**config.mk**
```make
export PLATFORM = ihp-sg13g2
export DESIGN_NAME = placer_load_sequencer
export DESIGN_NICKNAME = d
export VERILOG_FILES = /design/src/rtl/placer_load_sequencer.sv
export SDC_FILE = /design/constraint.sdc
export NUM_CORES = 1
export LEC_CHECK = 0
export ABC_AREA = 1
export BUFFER_PORTS_ARGS = -buffer_cell sg13g2_buf_2
export CELL_PAD_IN_SITES_DETAIL_PLACEMENT = 1
export CELL_PAD_IN_SITES_GLOBAL_PLACEMENT = 1
export CORE_ASPECT_RATIO = 0.6
export CORE_MARGIN = 18
export CORE_UTILIZATION = 41
export CTS_CLUSTER_SIZE = 8
export DETAILED_ROUTE_END_ITERATION = 8
export PLACE_DENSITY_LB_ADDON = 0.1
export SKIP_CTS_REPAIR_TIMING = 1
export SYNTH_ARGS = -nofsm -noshare
export SYNTH_HDL_FRONTEND = slang
export SYNTH_SLANG_ARGS = --single-unit
```
**constraint.sdc**
```tcl
create_clock -name clk -period 1.7 [get_ports clk]
set_input_delay 0.085 -clock clk [delete_from_list [all_inputs] [get_ports clk]]
set_output_delay 0.085 -clock clk [all_outputs]
set_load 0.01 [all_outputs]
```
**src/rtl/placer_load_sequencer.sv**
```systemverilog
// ---------------------------------------------------------------------------
// placer_load_sequencer
//
// On-chip sequencer for the systolic placer's load/run/unload bus. It reads
// the bitstream out of a word memory and streams it into the placer as
// NUM_OF_PACKETS packets of PACKET_LENGTH words. Each packet is preceded by a
// PACKET_DELAY idle gap. After a FIXED_DELAY settle period it fires a
// one-cycle run trigger. It then captures every unload word the placer
// presents while 'complete' is high.
//
// Ports:
//   clk, rst            clock; asynchronous active-low reset
//   start, abort        begin a sequence (IDLE only) / return to IDLE
//   busy, done          sequence in progress / one-cycle end-of-unload pulse
//   mem_rd_en, mem_addr, mem_rd_data
//                       bitstream memory read port (1-cycle read latency)
//   load_enable_out, load_out
//                       placer load bus (enable marks word 0 and the trigger)
//   complete_in, unload_in
//                       placer completion flag and unload data
//   unload_valid, unload_data, unload_count
//                       captured unload words and a saturating word count
// ---------------------------------------------------------------------------
module placer_load_sequencer #(
    parameter int BUS_WIDTH      = 32,
    parameter int N              = 16,
    parameter int HEADER_LENGTH  = 1,
    parameter int PACKET_LENGTH  = 8 + N,
    parameter int NUM_OF_PACKETS = N + 2,
    parameter int PACKET_DELAY   = 20,
    parameter int FIXED_DELAY    = 10,
    parameter int ADDR_WIDTH     = $clog2(HEADER_LENGTH + PACKET_LENGTH * NUM_OF_PACKETS + 1)
) (
    input  logic                  clk,
    input  logic                  rst,
    input  logic                  start,
    input  logic                  abort,
    output logic                  busy,
    output logic                  done,
    output logic                  mem_rd_en,
    output logic [ADDR_WIDTH-1:0] mem_addr,
    input  logic [BUS_WIDTH-1:0]  mem_rd_data,
    output logic                  load_enable_out,
    output logic [BUS_WIDTH-1:0]  load_out,
    input  logic                  complete_in,
    input  logic [BUS_WIDTH-1:0]  unload_in,
    output logic                  unload_valid,
    output logic [BUS_WIDTH-1:0]  unload_data,
    output logic [15:0]           unload_count
);

    localparam int MAX_DELAY = (PACKET_DELAY > FIXED_DELAY) ? PACKET_DELAY : FIXED_DELAY;
    localparam int DLY_W     = $clog2(MAX_DELAY + 1);
    localparam int WORD_W    = $clog2(PACKET_LENGTH + 1);
    localparam int PKT_W     = $clog2(NUM_OF_PACKETS + 1);

    localparam logic [DLY_W-1:0]      GAP_LAST    = DLY_W'(PACKET_DELAY - 1);
    localparam logic [DLY_W-1:0]      SETTLE_LAST = DLY_W'(FIXED_DELAY - 1);
    localparam logic [WORD_W-1:0]     WORD_LAST   = WORD_W'(PACKET_LENGTH - 1);
    localparam logic [PKT_W-1:0]      PKT_LAST    = PKT_W'(NUM_OF_PACKETS - 1);
    localparam logic [ADDR_WIDTH-1:0] ADDR_START  = ADDR_WIDTH'(HEADER_LENGTH);

    typedef enum logic [2:0] {
        ST_IDLE,
        ST_GAP,
        ST_STREAM,
        ST_SETTLE,
        ST_TRIGGER,
        ST_WAIT_RUN,
        ST_UNLOAD
    } state_t;

    state_t                  state_q, state_d;
    logic [DLY_W-1:0]        delay_cnt_q, delay_cnt_d;
    logic [WORD_W-1:0]       word_cnt_q, word_cnt_d;
    logic [PKT_W-1:0]        pkt_cnt_q, pkt_cnt_d;
    logic [ADDR_WIDTH-1:0]   mem_addr_q, mem_addr_d;

    // Load pipeline: stage 1 marks "memory answers this cycle", stage 2 is
    // the registered placer bus.
    logic                    rd_valid_q, rd_valid_d;
    logic                    rd_first_q, rd_first_d;
    logic                    trig_q, trig_d;
    logic                    load_en_q, load_en_d;
    logic [BUS_WIDTH-1:0]    load_out_q, load_out_d;

    logic                    unload_valid_q, unload_valid_d;
    logic [BUS_WIDTH-1:0]    unload_data_q, unload_data_d;
    logic [15:0]             unload_count_q, unload_count_d;
    logic                    done_q, done_d;

    logic                    rd_en;
    logic                    first_word;
    logic                    trigger;
    logic                    capture;

    // Next-state logic. The FSM decides when to read, when to trigger and
    // when to capture. An abort then overrides everything so the following
    // cycle is a clean IDLE with the in-flight load words discarded.
    always_comb begin
        state_d        = state_q;
        delay_cnt_d    = delay_cnt_q;
        word_cnt_d     = word_cnt_q;
        pkt_cnt_d      = pkt_cnt_q;
        mem_addr_d     = mem_addr_q;
        rd_en          = 1'b0;
        first_word     = 1'b0;
        trigger        = 1'b0;
        capture        = 1'b0;
        done_d         = 1'b0;

        case (state_q)
            ST_IDLE: begin
                if (start) begin
                    mem_addr_d  = ADDR_START;
                    pkt_cnt_d   = '0;
                    delay_cnt_d = '0;
                    state_d     = ST_GAP;
                end
            end
            ST_GAP: begin
                // The packet's first read is issued in the final gap cycle.
                if (delay_cnt_q == GAP_LAST) begin
                    rd_en       = 1'b1;
                    first_word  = 1'b1;
                    delay_cnt_d = '0;
                    word_cnt_d  = WORD_W'(1);
                    state_d     = ST_STREAM;
                end else begin
                    delay_cnt_d = delay_cnt_q + 1'b1;
                end
            end
            ST_STREAM: begin
                rd_en = 1'b1;
                if (word_cnt_q == WORD_LAST) begin
                    pkt_cnt_d   = pkt_cnt_q + 1'b1;
                    delay_cnt_d = '0;
                    state_d     = (pkt_cnt_q == PKT_LAST) ? ST_SETTLE : ST_GAP;
                end else begin
                    word_cnt_d = word_cnt_q + 1'b1;
                end
            end
            ST_SETTLE: begin
                if (delay_cnt_q == SETTLE_LAST) begin
                    delay_cnt_d = '0;
                    state_d     = ST_TRIGGER;
                end else begin
                    delay_cnt_d = delay_cnt_q + 1'b1;
                end
            end
            ST_TRIGGER: begin
                trigger = 1'b1;
                state_d = ST_WAIT_RUN;
            end
            ST_WAIT_RUN: begin
                if (complete_in) begin
                    capture = 1'b1;
                    state_d = ST_UNLOAD;
                end
            end
            ST_UNLOAD: begin
                if (complete_in) begin
                    capture = 1'b1;
                end else begin
                    done_d  = 1'b1;
                    state_d = ST_IDLE;
                end
            end
            default: state_d = ST_IDLE;
        endcase

        if (abort) begin
            state_d = ST_IDLE;
            rd_en   = 1'b0;
            trigger = 1'b0;
            capture = 1'b0;
            done_d  = 1'b0;
        end

        if (rd_en) begin
            mem_addr_d = mem_addr_q + 1'b1;
        end
    end

    // Load and unload datapath. Word 0 of each packet and the trigger share
    // the same pipeline. So the trigger lands on the bus two cycles after the
    // TRIGGER state, just as a word lands two cycles after its read.
    always_comb begin
        rd_valid_d     = rd_en;
        rd_first_d     = first_word;
        trig_d         = trigger;
        load_out_d     = rd_valid_q ? mem_rd_data : '0;
        load_en_d      = (rd_valid_q & rd_first_q) | trig_q;
        unload_valid_d = capture;
        unload_data_d  = unload_data_q;
        unload_count_d = unload_count_q;

        if (state_q == ST_IDLE && start && !abort) begin
            unload_count_d = '0;
        end

        if (capture) begin
            unload_data_d = unload_in;
            if (unload_count_q != 16'hFFFF) begin
                unload_count_d = unload_count_q + 16'd1;
            end
        end

        if (abort) begin
            load_out_d = '0;
            load_en_d  = 1'b0;
        end
    end

    // State and datapath registers, all cleared by the asynchronous reset.
    always_ff @(posedge clk or negedge rst) begin
        if (!rst) begin
            state_q        <= ST_IDLE;
            delay_cnt_q    <= '0;
            word_cnt_q     <= '0;
            pkt_cnt_q      <= '0;
            mem_addr_q     <= ADDR_START;
            rd_valid_q     <= 1'b0;
            rd_first_q     <= 1'b0;
            trig_q         <= 1'b0;
            load_en_q      <= 1'b0;
            load_out_q     <= '0;
            unload_valid_q <= 1'b0;
            unload_data_q  <= '0;
            unload_count_q <= '0;
            done_q         <= 1'b0;
        end else begin
            state_q        <= state_d;
            delay_cnt_q    <= delay_cnt_d;
            word_cnt_q     <= word_cnt_d;
            pkt_cnt_q      <= pkt_cnt_d;
            mem_addr_q     <= mem_addr_d;
            rd_valid_q     <= rd_valid_d;
            rd_first_q     <= rd_first_d;
            trig_q         <= trig_d;
            load_en_q      <= load_en_d;
            load_out_q     <= load_out_d;
            unload_valid_q <= unload_valid_d;
            unload_data_q  <= unload_data_d;
            unload_count_q <= unload_count_d;
            done_q         <= done_d;
        end
    end

    assign busy            = (state_q != ST_IDLE);
    assign done            = done_q;
    assign mem_rd_en       = rd_en;
    assign mem_addr        = mem_addr_q;
    assign load_enable_out = load_en_q;
    assign load_out        = load_out_q;
    assign unload_valid    = unload_valid_q;
    assign unload_data     = unload_data_q;
    assign unload_count    = unload_count_q;

endmodule

```
# [Yosys cells after proc, flatten, opt, wreduce, memory -nomap -nowiden]
# Cells that the tools add are included.
[word_totals] reg_bits=113 elab_cells=98 output_inout_bits=94 input_bits=69
[op_classes] mux=40 bitwise=2 reduce_logical=16 add_sub_neg=5 eq_ne=21
[op_table] operator="$mux 32" n=2
[op_table] operator="$mux 16" n=3
[op_table] operator="$mux 5" n=7
[op_table] operator="$mux 9" n=3
[op_table] operator="$mux 3" n=7
[op_table] operator="$pmux 3 s7" n=1
[op_table] operator="$pmux 5 s2" n=2
[op_table] operator="$pmux 5 s4" n=1
[op_table] operator="$ne 3x3->1 const B" n=6
[op_table] operator="$add 16x1->16 const B" n=1
[op_table] operator="$ne 16x16->1 const B" n=1
[op_table] operator="$add 5x1->5 const B" n=3
[op_table] operator="$eq 5x5->1 const B" n=3
[op_table] operator="$mux 1" n=12
[op_table] operator="$add 9x1->9 const B" n=1
[op_table] operator="$eq 3x3->1 const B" n=3
[op_table] operator="$reduce_and 3->1" n=3
[op_table] operator="$ne 2x2->1 const B" n=4
[op_table] operator="$reduce_bool 2->1" n=4
[op_table] operator="$eq 3x2->1 const B" n=2
[op_table] operator="$reduce_and 6->1" n=1
[op_table] operator="$eq 5x4->1 const B" n=1
[op_table] operator="$reduce_bool 4->1" n=1
[op_table] operator="$eq 3x1->1 const B" n=1
[op_table] operator="10 further kinds" n=11

# [Depth between registers and ports, before layout]
# Gate-level depths: netlist of the first run.
[depth] ltp_word=6 ltp_mapped=16 depth_no_buf=16

# [Least setup slack after synthesis of the first run]
# No wires, ideal clock.
[synth_timing] path_type="register -> register" start="register unload_count_q[0], in the netlist unload_count[0]" end="register unload_count_q[12], in the netlist unload_count[12]" t_arrival_ns=1.468 stages_incl_launch_ff=12 setup_slack_ns=0.115 period_less_slack_ns=1.585 cell_sequence="dfrbpq_1 nand2_2 nor3_2 nand4_1 nor3_2 nand4_1 nor3_2 nand3_1 nand2_2 buf_8 nor2b_2 nor2b_2"
[synth_via] elab_chain_cells=3
[synth_rtl] element="start, declared" line_no="89" rtl="logic [15:0] unload_count_q, unload_count_d;"
[synth_rtl] element="start signal, assigned" line_no="245" rtl="unload_count_q <= unload_count_d;"
[synth_rtl] element="$add 16x1->16 or $ne 16x16->1 (tied branches)" line_no="205, 204"
[synth_rtl] element="$mux 16 *" line_no="204" rtl="if (unload_count_q != 16'hFFFF) begin"
[synth_rtl] element="$mux 16 *" line_no="202" rtl="if (capture) begin"
[synth_rtl] element="named net unload_count_d[12]" line_no="89"
# Mark *: on every way through the listed nets, which the timed path passes. The rest lies on a longest branch.
# A chain may end at the register's enable or synchronous reset.

# [Worst setup path in the final report of the first run]
[layout_timing] start="register unload_count_q[0], in the netlist unload_count[0]" end="register unload_count_q[1], in the netlist unload_count[1]"
# The elaborated chain is that of the path after synthesis.

==> results of run 1 <==
==> placed cells by master, fill, tap and decap left out <==
| master | n |
|---|---|
| and3_1 | 1 |
| nand3_1 | 15 |
| and2_1 | 3 |
| dfrbpq_1 | 111 |
| nor2b_2 | 20 |
| nand2b_1 | 4 |
| buf_1 | 53 |
| nand4_1 | 5 |
| nor2b_1 | 39 |
| dlygate4sd3_1 | 66 |
| nand2_1 | 26 |
| nor2_1 | 31 |
| mux2_1 | 32 |
| xnor2_1 | 10 |
| nor3_1 | 17 |
| nand2_2 | 3 |
| nor3_2 | 3 |
| a21o_1 | 8 |
| a22oi_1 | 1 |
| o21ai_1 | 30 |
| buf_8 | 34 |
| nor2_2 | 5 |
| buf_2 | 171 |
| buf_16 | 16 |
| a21oi_2 | 1 |
| dfrbpq_2 | 2 |
| buf_4 | 2 |
| a21oi_1 | 11 |
| inv_1 | 65 |
| inv_2 | 2 |
| nand3b_1 | 2 |
==> critical path: cells and delay by family (launching register included) <==
| kind | cells | cell delay, ps |
|---|---|---|
| buffers and inverters | 2 | 220 |
| DFF | 1 | 200 |
| and+or+nand+nor | 10 | 1070 |
==> final timing paths <==
path,startpoint,endpoint,slack (ps)
setup / recovery,unload_count[0]$_DFF_PN0_,unload_count[1]$_DFF_PN0_,90
hold reg to reg,word_cnt_q[4]$_DFFE_PN0P_,word_cnt_q[4]$_DFFE_PN0P_,290
hold / removal,rst,word_cnt_q[2]$_DFFE_PN0P_,100
setup reg to reg,unload_count[0]$_DFF_PN0_,unload_count[1]$_DFF_PN0_,90
min in group clk,start,pkt_cnt_q[3]$_DFFE_PN0P_,120
max in group asynchronous,rst,load_out[30]$_DFF_PN0_,1150
==> per-stage QoR <==
| stage | cell area (um2) | hold WS (ps) | utilization | total power [mW] | setup slack, ps |
|---|---|---|---|---|---|
| 2_1_floorplan | 8710 | 141 | - | 5.15 | 115 |
| 3_3_place_gp | 10500 | 218 | 0.509 | 5.73 | 127 |
| 3_5_place_dp | 10500 | 225 | 0.509 | 5.78 | 11.6 |
| 4_1_cts | 12100 | -161 | 0.586 | 9.74 | -229 |
| 5_1_grt | 13300 | 99.4 | 0.647 | 10.3 | -64.5 |
| 6_report | 13300 | 99.4 | 0.647 | 9.94 | 90.4 |
==> final cells by class <==
cell class                      instances  area (um2)
Sequential cell                       113        5540
Clock buffer                           49        1500
Fill cell                            1234        7270
Clock inverter                         15        81.6
Inverter                               52         287
Multi-Input combinational cell        267        2830
Timing Repair Buffer                  293        3070
==> metal layers <==
metal / part of all wire / routed length, um
Metal5: 0 / 0
Metal2: 0.55 / 14500
Metal4: 0.011 / 300
Metal3: 0.44 / 11500
==> flip-flops by register name, summed over array words and instances (netlist names) <==
name and cells:
mem_addr 9, pkt_cnt_q 5, rd_first_q 1, unload_count 16, done 1, rd_valid_q 1, trig_q 1, load_out 32
unload_valid 1, load_enable_out 1, delay_cnt_q 5, word_cnt_q 5, state_q 3, unload_data 32
==> power by group through the flow <==
| stage | Sequential, mW | Clock, mW | Combinational (mW) |
|---|---|---|---|
| after floorplan | 4.51 | 0 | 0.645 |
| after global placement | 4.47 | 0 | 1.26 |
| final | 4.48 | 3.97 | 1.48 |
| after CTS | 4.47 | 3.96 | 1.32 |
| after detailed placement | 4.49 | 0 | 1.30 |
| after global routing | 4.52 | 4.17 | 1.62 |
==> cells by family (layout without fill, tap and decap cells) <==
logic type | after synthesis | in the layout | share of synthesized area
simple gates | 174 | 174 | 0.181
flops | 113 | 113 | 0.636
buf+inv | 61 | 409 | 0.0431
compound gates | 51 | 51 | 0.0567
mux | 32 | 32 | 0.0667
xor+xnor | 10 | 10 | 0.0167
==> results.yml, run 1 <==
critical_path:
  reg2reg_depth: 12
  crit_path_max_fanout: 8
  crit_chain: "nand2_2 -> nor3_2 -> nand4_1 -> nor3_2 -> nand4_1 -> buf_2 -> nor3_2 -> nand3_1 -> nand2_2 -> buf_8 -> nor2b_1 -> nor2b_1"
  crit_path_end_kind: "flip-flop"
  worst_ep_required_time_ps: 1940
  cp.arrival_ps: 1850
  cp_slowest_cell: "dfrbpq_2"
  slowest_delay_ps: 200
  timing.critical_path.mode_cell: "nor3_2"
  crit_path_start_kind: "flip-flop"
  critical_path_class: "flip-flop to flip-flop"
pwr:
  powerDensity_nw_per_um2: 747
  internal_power_mw: 7.79
  p_sw_frac: 0.216
  p_leak_nw: 498
  combPwrFrac: 0.149
  ir_drop_mv: 34.5
  power_frac_seq: 0.451
  power.switching_mw: 2.15
  clkPwrFrac: 0.400
global_route:
  grt_overflow_total: 0
  grt.total_usage: 0.0897
  use_metal4: 0.000272
  use_metal2: 0.219
  globalRoute.busiestLayer: "Metal2"
  grt_first_pass_wirelength_um: 33500
  grt_pass1_vias: 4423
  grt_max_degree: 17
  grt_antenna_before_repair: 0
  grt.metal3_usage: 0.148
sta:
  post-route-min-period_ps: 1610
  finalHoldViolCount: 0
  tns_ps: 0
  worst_pin_slew_ps: 306
  grt_setup_unrepaired: "true"
  fmax_mhz: 621
  maxSlewViolCount: 0
  post-route-period-util: 0.947
  timing.slew.headroom: 0.878
  finalClockSkew_ps: 7.92
  fanout_violations: 1
  setup-violations-final: 0
cells_and_area:
  fin_cells: 789
  final_nets: 845
  antenna_cells: 0
  drive_above_1_share: 0.328
  area_growth_pct: 52.8
clocking:
  path_clk_slew_ps: 20
  insertion_delay_ps: 360
  cts_made_buffers: 49
  cts_tree: "done"
  cts.htree.levels: 5
  clockBufferDepth: 3
  cts.sink_count: 113
  cts.root.buffer_cell: "buf_8"
run:
  cap_violations: 0
yosys:
  seq_area_frac_synth: 0.636
  yosys-top-cells-count: "113 x dfrbpq_1, 50 x inv_1, 41 x nor2b_1"
  synth_fp_nets: 510
  yosysTopAreaCell: "dfrbpq_1"
  synth_most_common_cell: "dfrbpq_1"
  ys_warn_count: 1
  synth_seq_cells: 113
  synthesis.area_um2: 8710
  synth_area_leaders: "dfrbpq_1 64%, mux2_1 6.7%, nor2b_1 4.3%"
  postSynthAreaPerCell_um2: 19.7
  synth_flop_cell: "dfrbpq_1"
  synth_top_cell_area_share: 0.636
  synthCells: 441
  synth_cell_types: 26
drt:
  drt_iter0_drc: 212
  drc: 0
  dr.pass1.iters: 4
  num_vias: 4462
  drt_wl_total_um: 26300
  wire_per_inst_um: 33.3
  via_per_inst: 5.66
  antenna_left: 0
die:
  nWellTaps: 0
  die_h_um: 149
  fp.dieW_um: 224
  core_area_um2: 20600
  io_pins: 163
  start_util: 0.423
  num_rows: 29
  die_area_um2: 33400
placed_design:
  place.gp.congestion: 0.575
  dp_hpwl_um: 16400
  portBuffers: 162
  dp_cells: 642
worst_hold_path:
  hp-class: "primary input to async pin"
outcome:
  violations: "fanout limit"
  status: "finished, violations left"
Power figures use the tool's default switching activity.
==> run 2, diff against run 1 <==
--- a/config.mk
+++ b/config.mk
@@ -10,10 +10,11 @@
 export CELL_PAD_IN_SITES_DETAIL_PLACEMENT = 1
 export CELL_PAD_IN_SITES_GLOBAL_PLACEMENT = 1
 export CORE_ASPECT_RATIO = 0.6
-export CORE_MARGIN = 18
+export CORE_MARGIN = 20
 export CORE_UTILIZATION = 41
 export CTS_CLUSTER_SIZE = 8
 export DETAILED_ROUTE_END_ITERATION = 8
+export MAX_ROUTING_LAYER = Metal4
 export PLACE_DENSITY_LB_ADDON = 0.1
 export SKIP_CTS_REPAIR_TIMING = 1
 export SYNTH_ARGS = -nofsm -noshare
==> run 2 against run 1 <==
Against the previous run:
- the flow still finishes with violations (fanout limit)
- hold slack better by 19 ps
- routed wire length down 1.9%
- cell area shrank 0.44%
- sequential cell count did not move
- setup slack better by 76 ps
- highest routed layer unchanged
- maximum frequency increased by 5.0%
- global-route usage rose by 2.6 points
- clock skew up 5.0 ps
- cell count decreased by 1.0%
- die area grew 4.5%
- sequential share of layout area increased by 0.16 points
- utilization fell by 0.28 points
==> results.yml, run 2 (synthesis gave the netlist of run 1 again) <==
outcome:
  status: "finished, violations left"
  violations: "fanout limit"
die:
  die_area_um2: 34900
  core_area_um2: 20600
  io_pins: 163
  nWellTaps: 0
  die_h_um: 153
  start_util: 0.423
  fp.dieW_um: 228
  num_rows: 29
cells_and_area:
  area_growth_pct: 52.1
  drive_above_1_share: 0.321
  layout_commonest_cell: "buf_2"
  layout_common_cells: "166 x buf_2, 113 x dfrbpq_1, 67 x dlygate4sd3_1"
  antenna_cells: 0
  final_cell_area_um2: 13200
  fin_cells: 781
  num-fill-cells: 1237
  final_nets: 837
clocking:
  cts.htree.levels: 5
  cts_tree: "done"
  cts_made_buffers: 49
  path_clk_slew_ps: 20
  insertion_delay_ps: 370
  cts.root.buffer_cell: "buf_8"
  cts.sink_count: 113
  clockBufferDepth: 3
drt:
  wire_per_inst_um: 33.0
  via_per_inst: 5.54
  drt_iter0_drc: 223
  drc: 0
  drt_wl_total_um: 25800
  dr.pass1.iters: 4
  antenna_left: 0
  num_vias: 4326
sta:
  maxSlewViolCount: 0
  fmax_mhz: 652
  finalHoldViolCount: 0
  post-route-min-period_ps: 1530
  fanout_violations: 1
  finalClockSkew_ps: 12.9
  worst_pin_slew_ps: 300
  grt_setup_unrepaired: "false"
  timing.slew.headroom: 0.880
  setup-violations-final: 0
  post-route-period-util: 0.902
global_route:
  grt_overflow_total: 0
  grt_first_pass_wirelength_um: 33100
  grt_pass1_vias: 4501
  grt.total_usage: 0.116
  grt_max_degree: 17
  grt_antenna_before_repair: 0
critical_path:
  cp_top_family: "buffers and inverters"
  r2r_setup_slack_ps: 200
  cp.arrival_ps: 1450
  slowest_delay_ps: 210
  reg2reg_depth: 11
  crit_path_start_kind: "flip-flop"
  cp_slowest_cell: "dfrbpq_1"
  cp_num_buf_inv: 5
  crit_path_max_fanout: 8
  r2r-start: "unload_count[0]$_DFF_PN0_"
  critical_path_class: "flip-flop to output pin"
  crit_chain: "inv_1 -> nand2_2 -> nor2_2 -> inv_1 -> nor2_2 -> inv_2 -> a21oi_2 -> buf_4 -> buf_2"
  worst_ep_required_time_ps: 1620
  crit_path_end_kind: "output pin"
  r2r-end: "unload_count[3]$_DFF_PN0_"
worst_hold_path:
  hold_start: "start"
  hp-class: "primary input to flip-flop"
  hold_path_end: "pkt_cnt_q[3]$_DFFE_PN0P_"
  whs_path_depth: 6
pwr:
  p_leak_nw: 499
  powerDensity_nw_per_um2: 747
  ir_drop_mv: 8.98
placed_design:
  place.gp.congestion: 0.649
  dpl_cell_area_um2: 10500
  dp_cells: 648
  portBuffers: 162
  dp_hpwl_um: 16600
run:
  cap_violations: 0
## run 2: cell types whose count changed in the layout (fill, tap and decap cells not counted), sizes merged
cell,delta
buf,-9
dlygate4sd3,+1
## run 2: cell type report
type	instances	area (um2)	area share
clock buffers	49	1500	0.114
clock inverters	15	81.6	0.00616
inverters	52	288	0.0218
multi-input cells	267	2820	0.213
flip-flops and latches	113	5540	0.418
repair buffers	285	3020	0.228
## run 2: through the flow
| stage | utilization | TNS (ps) | power, mW | hold WS [ps] | setup WS, ps |
|---|---|---|---|---|---|
| floorplan | - | 0 | 5.15 | 141 | 115 |
| global placement | 0.511 | 0 | 5.74 | 220 | 186 |
| detailed placement | 0.511 | 0 | 5.78 | 220 | 57.3 |
| CTS | 0.588 | -178 | 9.73 | -150 | -178 |
| global route | 0.644 | 0 | 10.2 | 151 | 5.60 |
| finish | 0.644 | 0 | 9.89 | 119 | 167 |
## run 2: worst register-to-register path: stages (launching register included)
cell	delay (ps)
dfrbpq_1	240
nand2_2	100
nor3_2	100
nand4_1	160
nor3_2	120
nand4_1	170
nor3_2	120
nand3_1	100
nand2_2	80
buf_8	90
nor2b_1	30
nor2b_1	70
## run 2: worst max-delay path by stage
stage | slack [ps] | to | startpoint | depth (start not counted)
after CTS | -180 | mem_rd_en | state_q[2]$_DFFE_PN0P_ | 9
after floorplan | 110 | unload_count[12]$_DFF_PN0_ | unload_count[0]$_DFF_PN0_ | 11
after global routing | 6 | delay_cnt_q[4]$_DFFE_PN0P_ | state_q[0]$_DFFE_PN0P_ | 14
final | 170 | mem_rd_en | state_q[2]$_DFFE_PN0P_ | 9
after global placement | 190 | mem_addr[0]$_DFFE_PN1P_ | state_q[2]$_DFFE_PN0P_ | 11
after detailed placement | 60 | word_cnt_q[4]$_DFFE_PN0P_ | state_q[2]$_DFFE_PN0P_ | 13
## run 2: routing by layer
layer,vias to the layer above,track usage,routed length (um)
Metal1,2191,-,-
Metal2,2109,0.195,14100
Metal3,26,0.144,11500
Metal4,0,0,126
Metal5,-,-,0
## run 2: power breakdown
| group | switching [mW] | total [mW] | internal [mW] |
|---|---|---|---|
| logic | 0.742 | 1.45 | 0.705 |
| registers | 0.212 | 4.48 | 4.26 |
| clock network | 1.16 | 3.97 | 2.81 |
==> run 3, diff against run 2 <==
--- a/config.mk
+++ b/config.mk
@@ -11,11 +11,11 @@
 export CELL_PAD_IN_SITES_GLOBAL_PLACEMENT = 1
 export CORE_ASPECT_RATIO = 0.6
 export CORE_MARGIN = 20
-export CORE_UTILIZATION = 41
+export CORE_UTILIZATION = 30
 export CTS_CLUSTER_SIZE = 8
 export DETAILED_ROUTE_END_ITERATION = 8
 export MAX_ROUTING_LAYER = Metal4
-export PLACE_DENSITY_LB_ADDON = 0.1
+export PLACE_DENSITY = 0.68
 export SKIP_CTS_REPAIR_TIMING = 1
 export SYNTH_ARGS = -nofsm -noshare
 export SYNTH_HDL_FRONTEND = slang
==> run 3 against run 2 <==
Against the previous run:
- the flow still finishes with violations (fanout limit)
- via count is 3.3% lower
- sequential power hardly changed
- cell count is 0.38% higher
==> results.yml, run 3 (synthesis gave the netlist of run 1 again) <==
critical_path:
  cp_slowest_cell: "nand4_1"
  r2r-start: "unload_count[0]$_DFF_PN0_"
  slowest_delay_ps: 210
  cp_top_family: "simple AND/OR/NAND/NOR gates"
  crit_path_max_fanout: 4
  crit_path_end_kind: "flip-flop"
  crit_chain: "nand2_2 -> nor3_2 -> nand4_1 -> nor3_2 -> nand4_1 -> nor3_2 -> buf_1 -> inv_1 -> nor3_1 -> o21ai_1"
  cp_num_buf_inv: 2
  worst_ep_required_time_ps: 1930
  r2r-end: "unload_count[14]$_DFF_PN0_"
  timing.critical_path.mode_cell: "nor3_2"
  reg2reg_depth: 10
  critical_path_class: "flip-flop to flip-flop"
  crit_path_start_kind: "flip-flop"
  r2r_setup_slack_ps: 90
  cp.arrival_ps: 1840
placed_design:
  dp_hpwl_um: 16900
  place_ws_ps: -11.3
  dpl_cell_area_um2: 10500
  place.gp.congestion: 0.736
  portBuffers: 162
worst_hold_path:
  hold_start: "abort"
  hp-class: "primary input to flip-flop"
  whs_path_depth: 4
  hold_path_end: "done$_DFF_PN0_"
pwr:
  powerDensity_nw_per_um2: 739
  ir_drop_mv: 5.79
  p_leak_nw: 978
clocking:
  cts_made_buffers: 49
  clockBufferDepth: 3
  insertion_delay_ps: 360
  cts_tree: "done"
  cts.root.buffer_cell: "buf_8"
  cts.htree.levels: 5
  path_clk_slew_ps: 20
  cts.sink_count: 113
global_route:
  grt_overflow_total: 0
  use_metal4: 0
  grt_antenna_before_repair: 0
  grt.metal3_usage: 0.108
  grt_max_degree: 17
  globalRoute.busiestLayer: "Metal2"
  use_metal2: 0.151
  grt_first_pass_wirelength_um: 32000
  grt_pass1_vias: 4352
  grt.total_usage: 0.0885
die:
  fp.dieW_um: 260
  die_h_um: 172
  start_util: 0.309
  core_area_um2: 28200
  num_rows: 34
  io_pins: 163
  nWellTaps: 0
  die_area_um2: 44700
drt:
  dr.pass1.iters: 4
  wire_per_inst_um: 30.1
  via_per_inst: 5.33
  num_vias: 4182
  drt_wl_total_um: 23600
  antenna_left: 0
  drc: 0
  drt_iter0_drc: 101
cells_and_area:
  drive_above_1_share: 0.320
  num-fill-cells: 1852
  layout_commonest_cell: "buf_2"
  final_nets: 840
  area_growth_pct: 52.2
  final_core_utilization: 0.470
  final_cell_area_um2: 13300
  antenna_cells: 0
  layout_common_cells: "166 x buf_2, 111 x dfrbpq_1, 67 x dlygate4sd3_1"
sta:
  setup-violations-final: 0
  post-route-period-util: 0.945
  post-route-min-period_ps: 1610
  grt_setup_unrepaired: "true"
  fanout_violations: 1
  finalClockSkew_ps: 11.0
  maxSlewViolCount: 0
  worst_pin_slew_ps: 295
  timing.slew.headroom: 0.883
  fmax_mhz: 623
  tns_ps: 0
  finalHoldViolCount: 0
  layout_setup_ws_ps: 93.9
run:
  cap_violations: 0
outcome:
  violations: "fanout limit"
  status: "finished, violations left"
run 3: worst max path at each step:
stage                              start                         end  depth (start not counted)
2_1_floorplan  unload_count[0]$_DFF_PN0_  unload_count[12]$_DFF_PN0_                         11
3_3_place_gp   unload_count[0]$_DFF_PN0_   unload_count[0]$_DFF_PN0_                         11
3_5_place_dp   unload_count[0]$_DFF_PN0_   unload_count[3]$_DFF_PN0_                         11
4_1_cts           state_q[2]$_DFFE_PN0P_                   mem_rd_en                         10
5_1_grt        unload_count[0]$_DFF_PN0_   unload_count[3]$_DFF_PN0_                         11
6_report       unload_count[0]$_DFF_PN0_  unload_count[14]$_DFF_PN0_                         10
run 3: layout make-up:
cell class / count / area, um2 / share of cell area
clock buffer: 49 / 1500 / 0.113
clock inverter: 15 / 81.6 / 0.00616
inverter: 52 / 288 / 0.0218
multi-input combinational: 267 / 2810 / 0.212
sequential: 113 / 5540 / 0.418
timing repair buffer: 288 / 3030 / 0.229
run 3: worst min-delay path: stages:
cell    delay, ps
buf_2         100
nor2_1         70
inv_1          50
nor3_1         40
run 3: per-stage QoR:
stage | hold slack, ps | power (mW) | std cells
3_3_place_gp | 223 | 5.73 | 641
2_1_floorplan | 141 | 5.15 | 441
6_report | 30.2 | 9.79 | 784
3_5_place_dp | 222 | 5.77 | 641
5_1_grt | 32.4 | 10.2 | 784
4_1_cts | -153 | 9.72 | 705
run 3: metal layers:
| metal | routed length [um] | part of all wire | up-vias |
|---|---|---|---|
| Metal1 | - | - | 2211 |
| Metal2 | 13100 | 0.56 | 1945 |
| Metal3 | 10200 | 0.43 | 26 |
| Metal4 | 223 | 0.0095 | 0 |
| Metal5 | 0 | 0 | - |
run 3: report_power, final:
group / internal, mW / switching, mW
clock: 2.81 / 1.11
sequential: 4.27 / 0.202
combinational: 0.706 / 0.697
total: 7.78 / 2.01
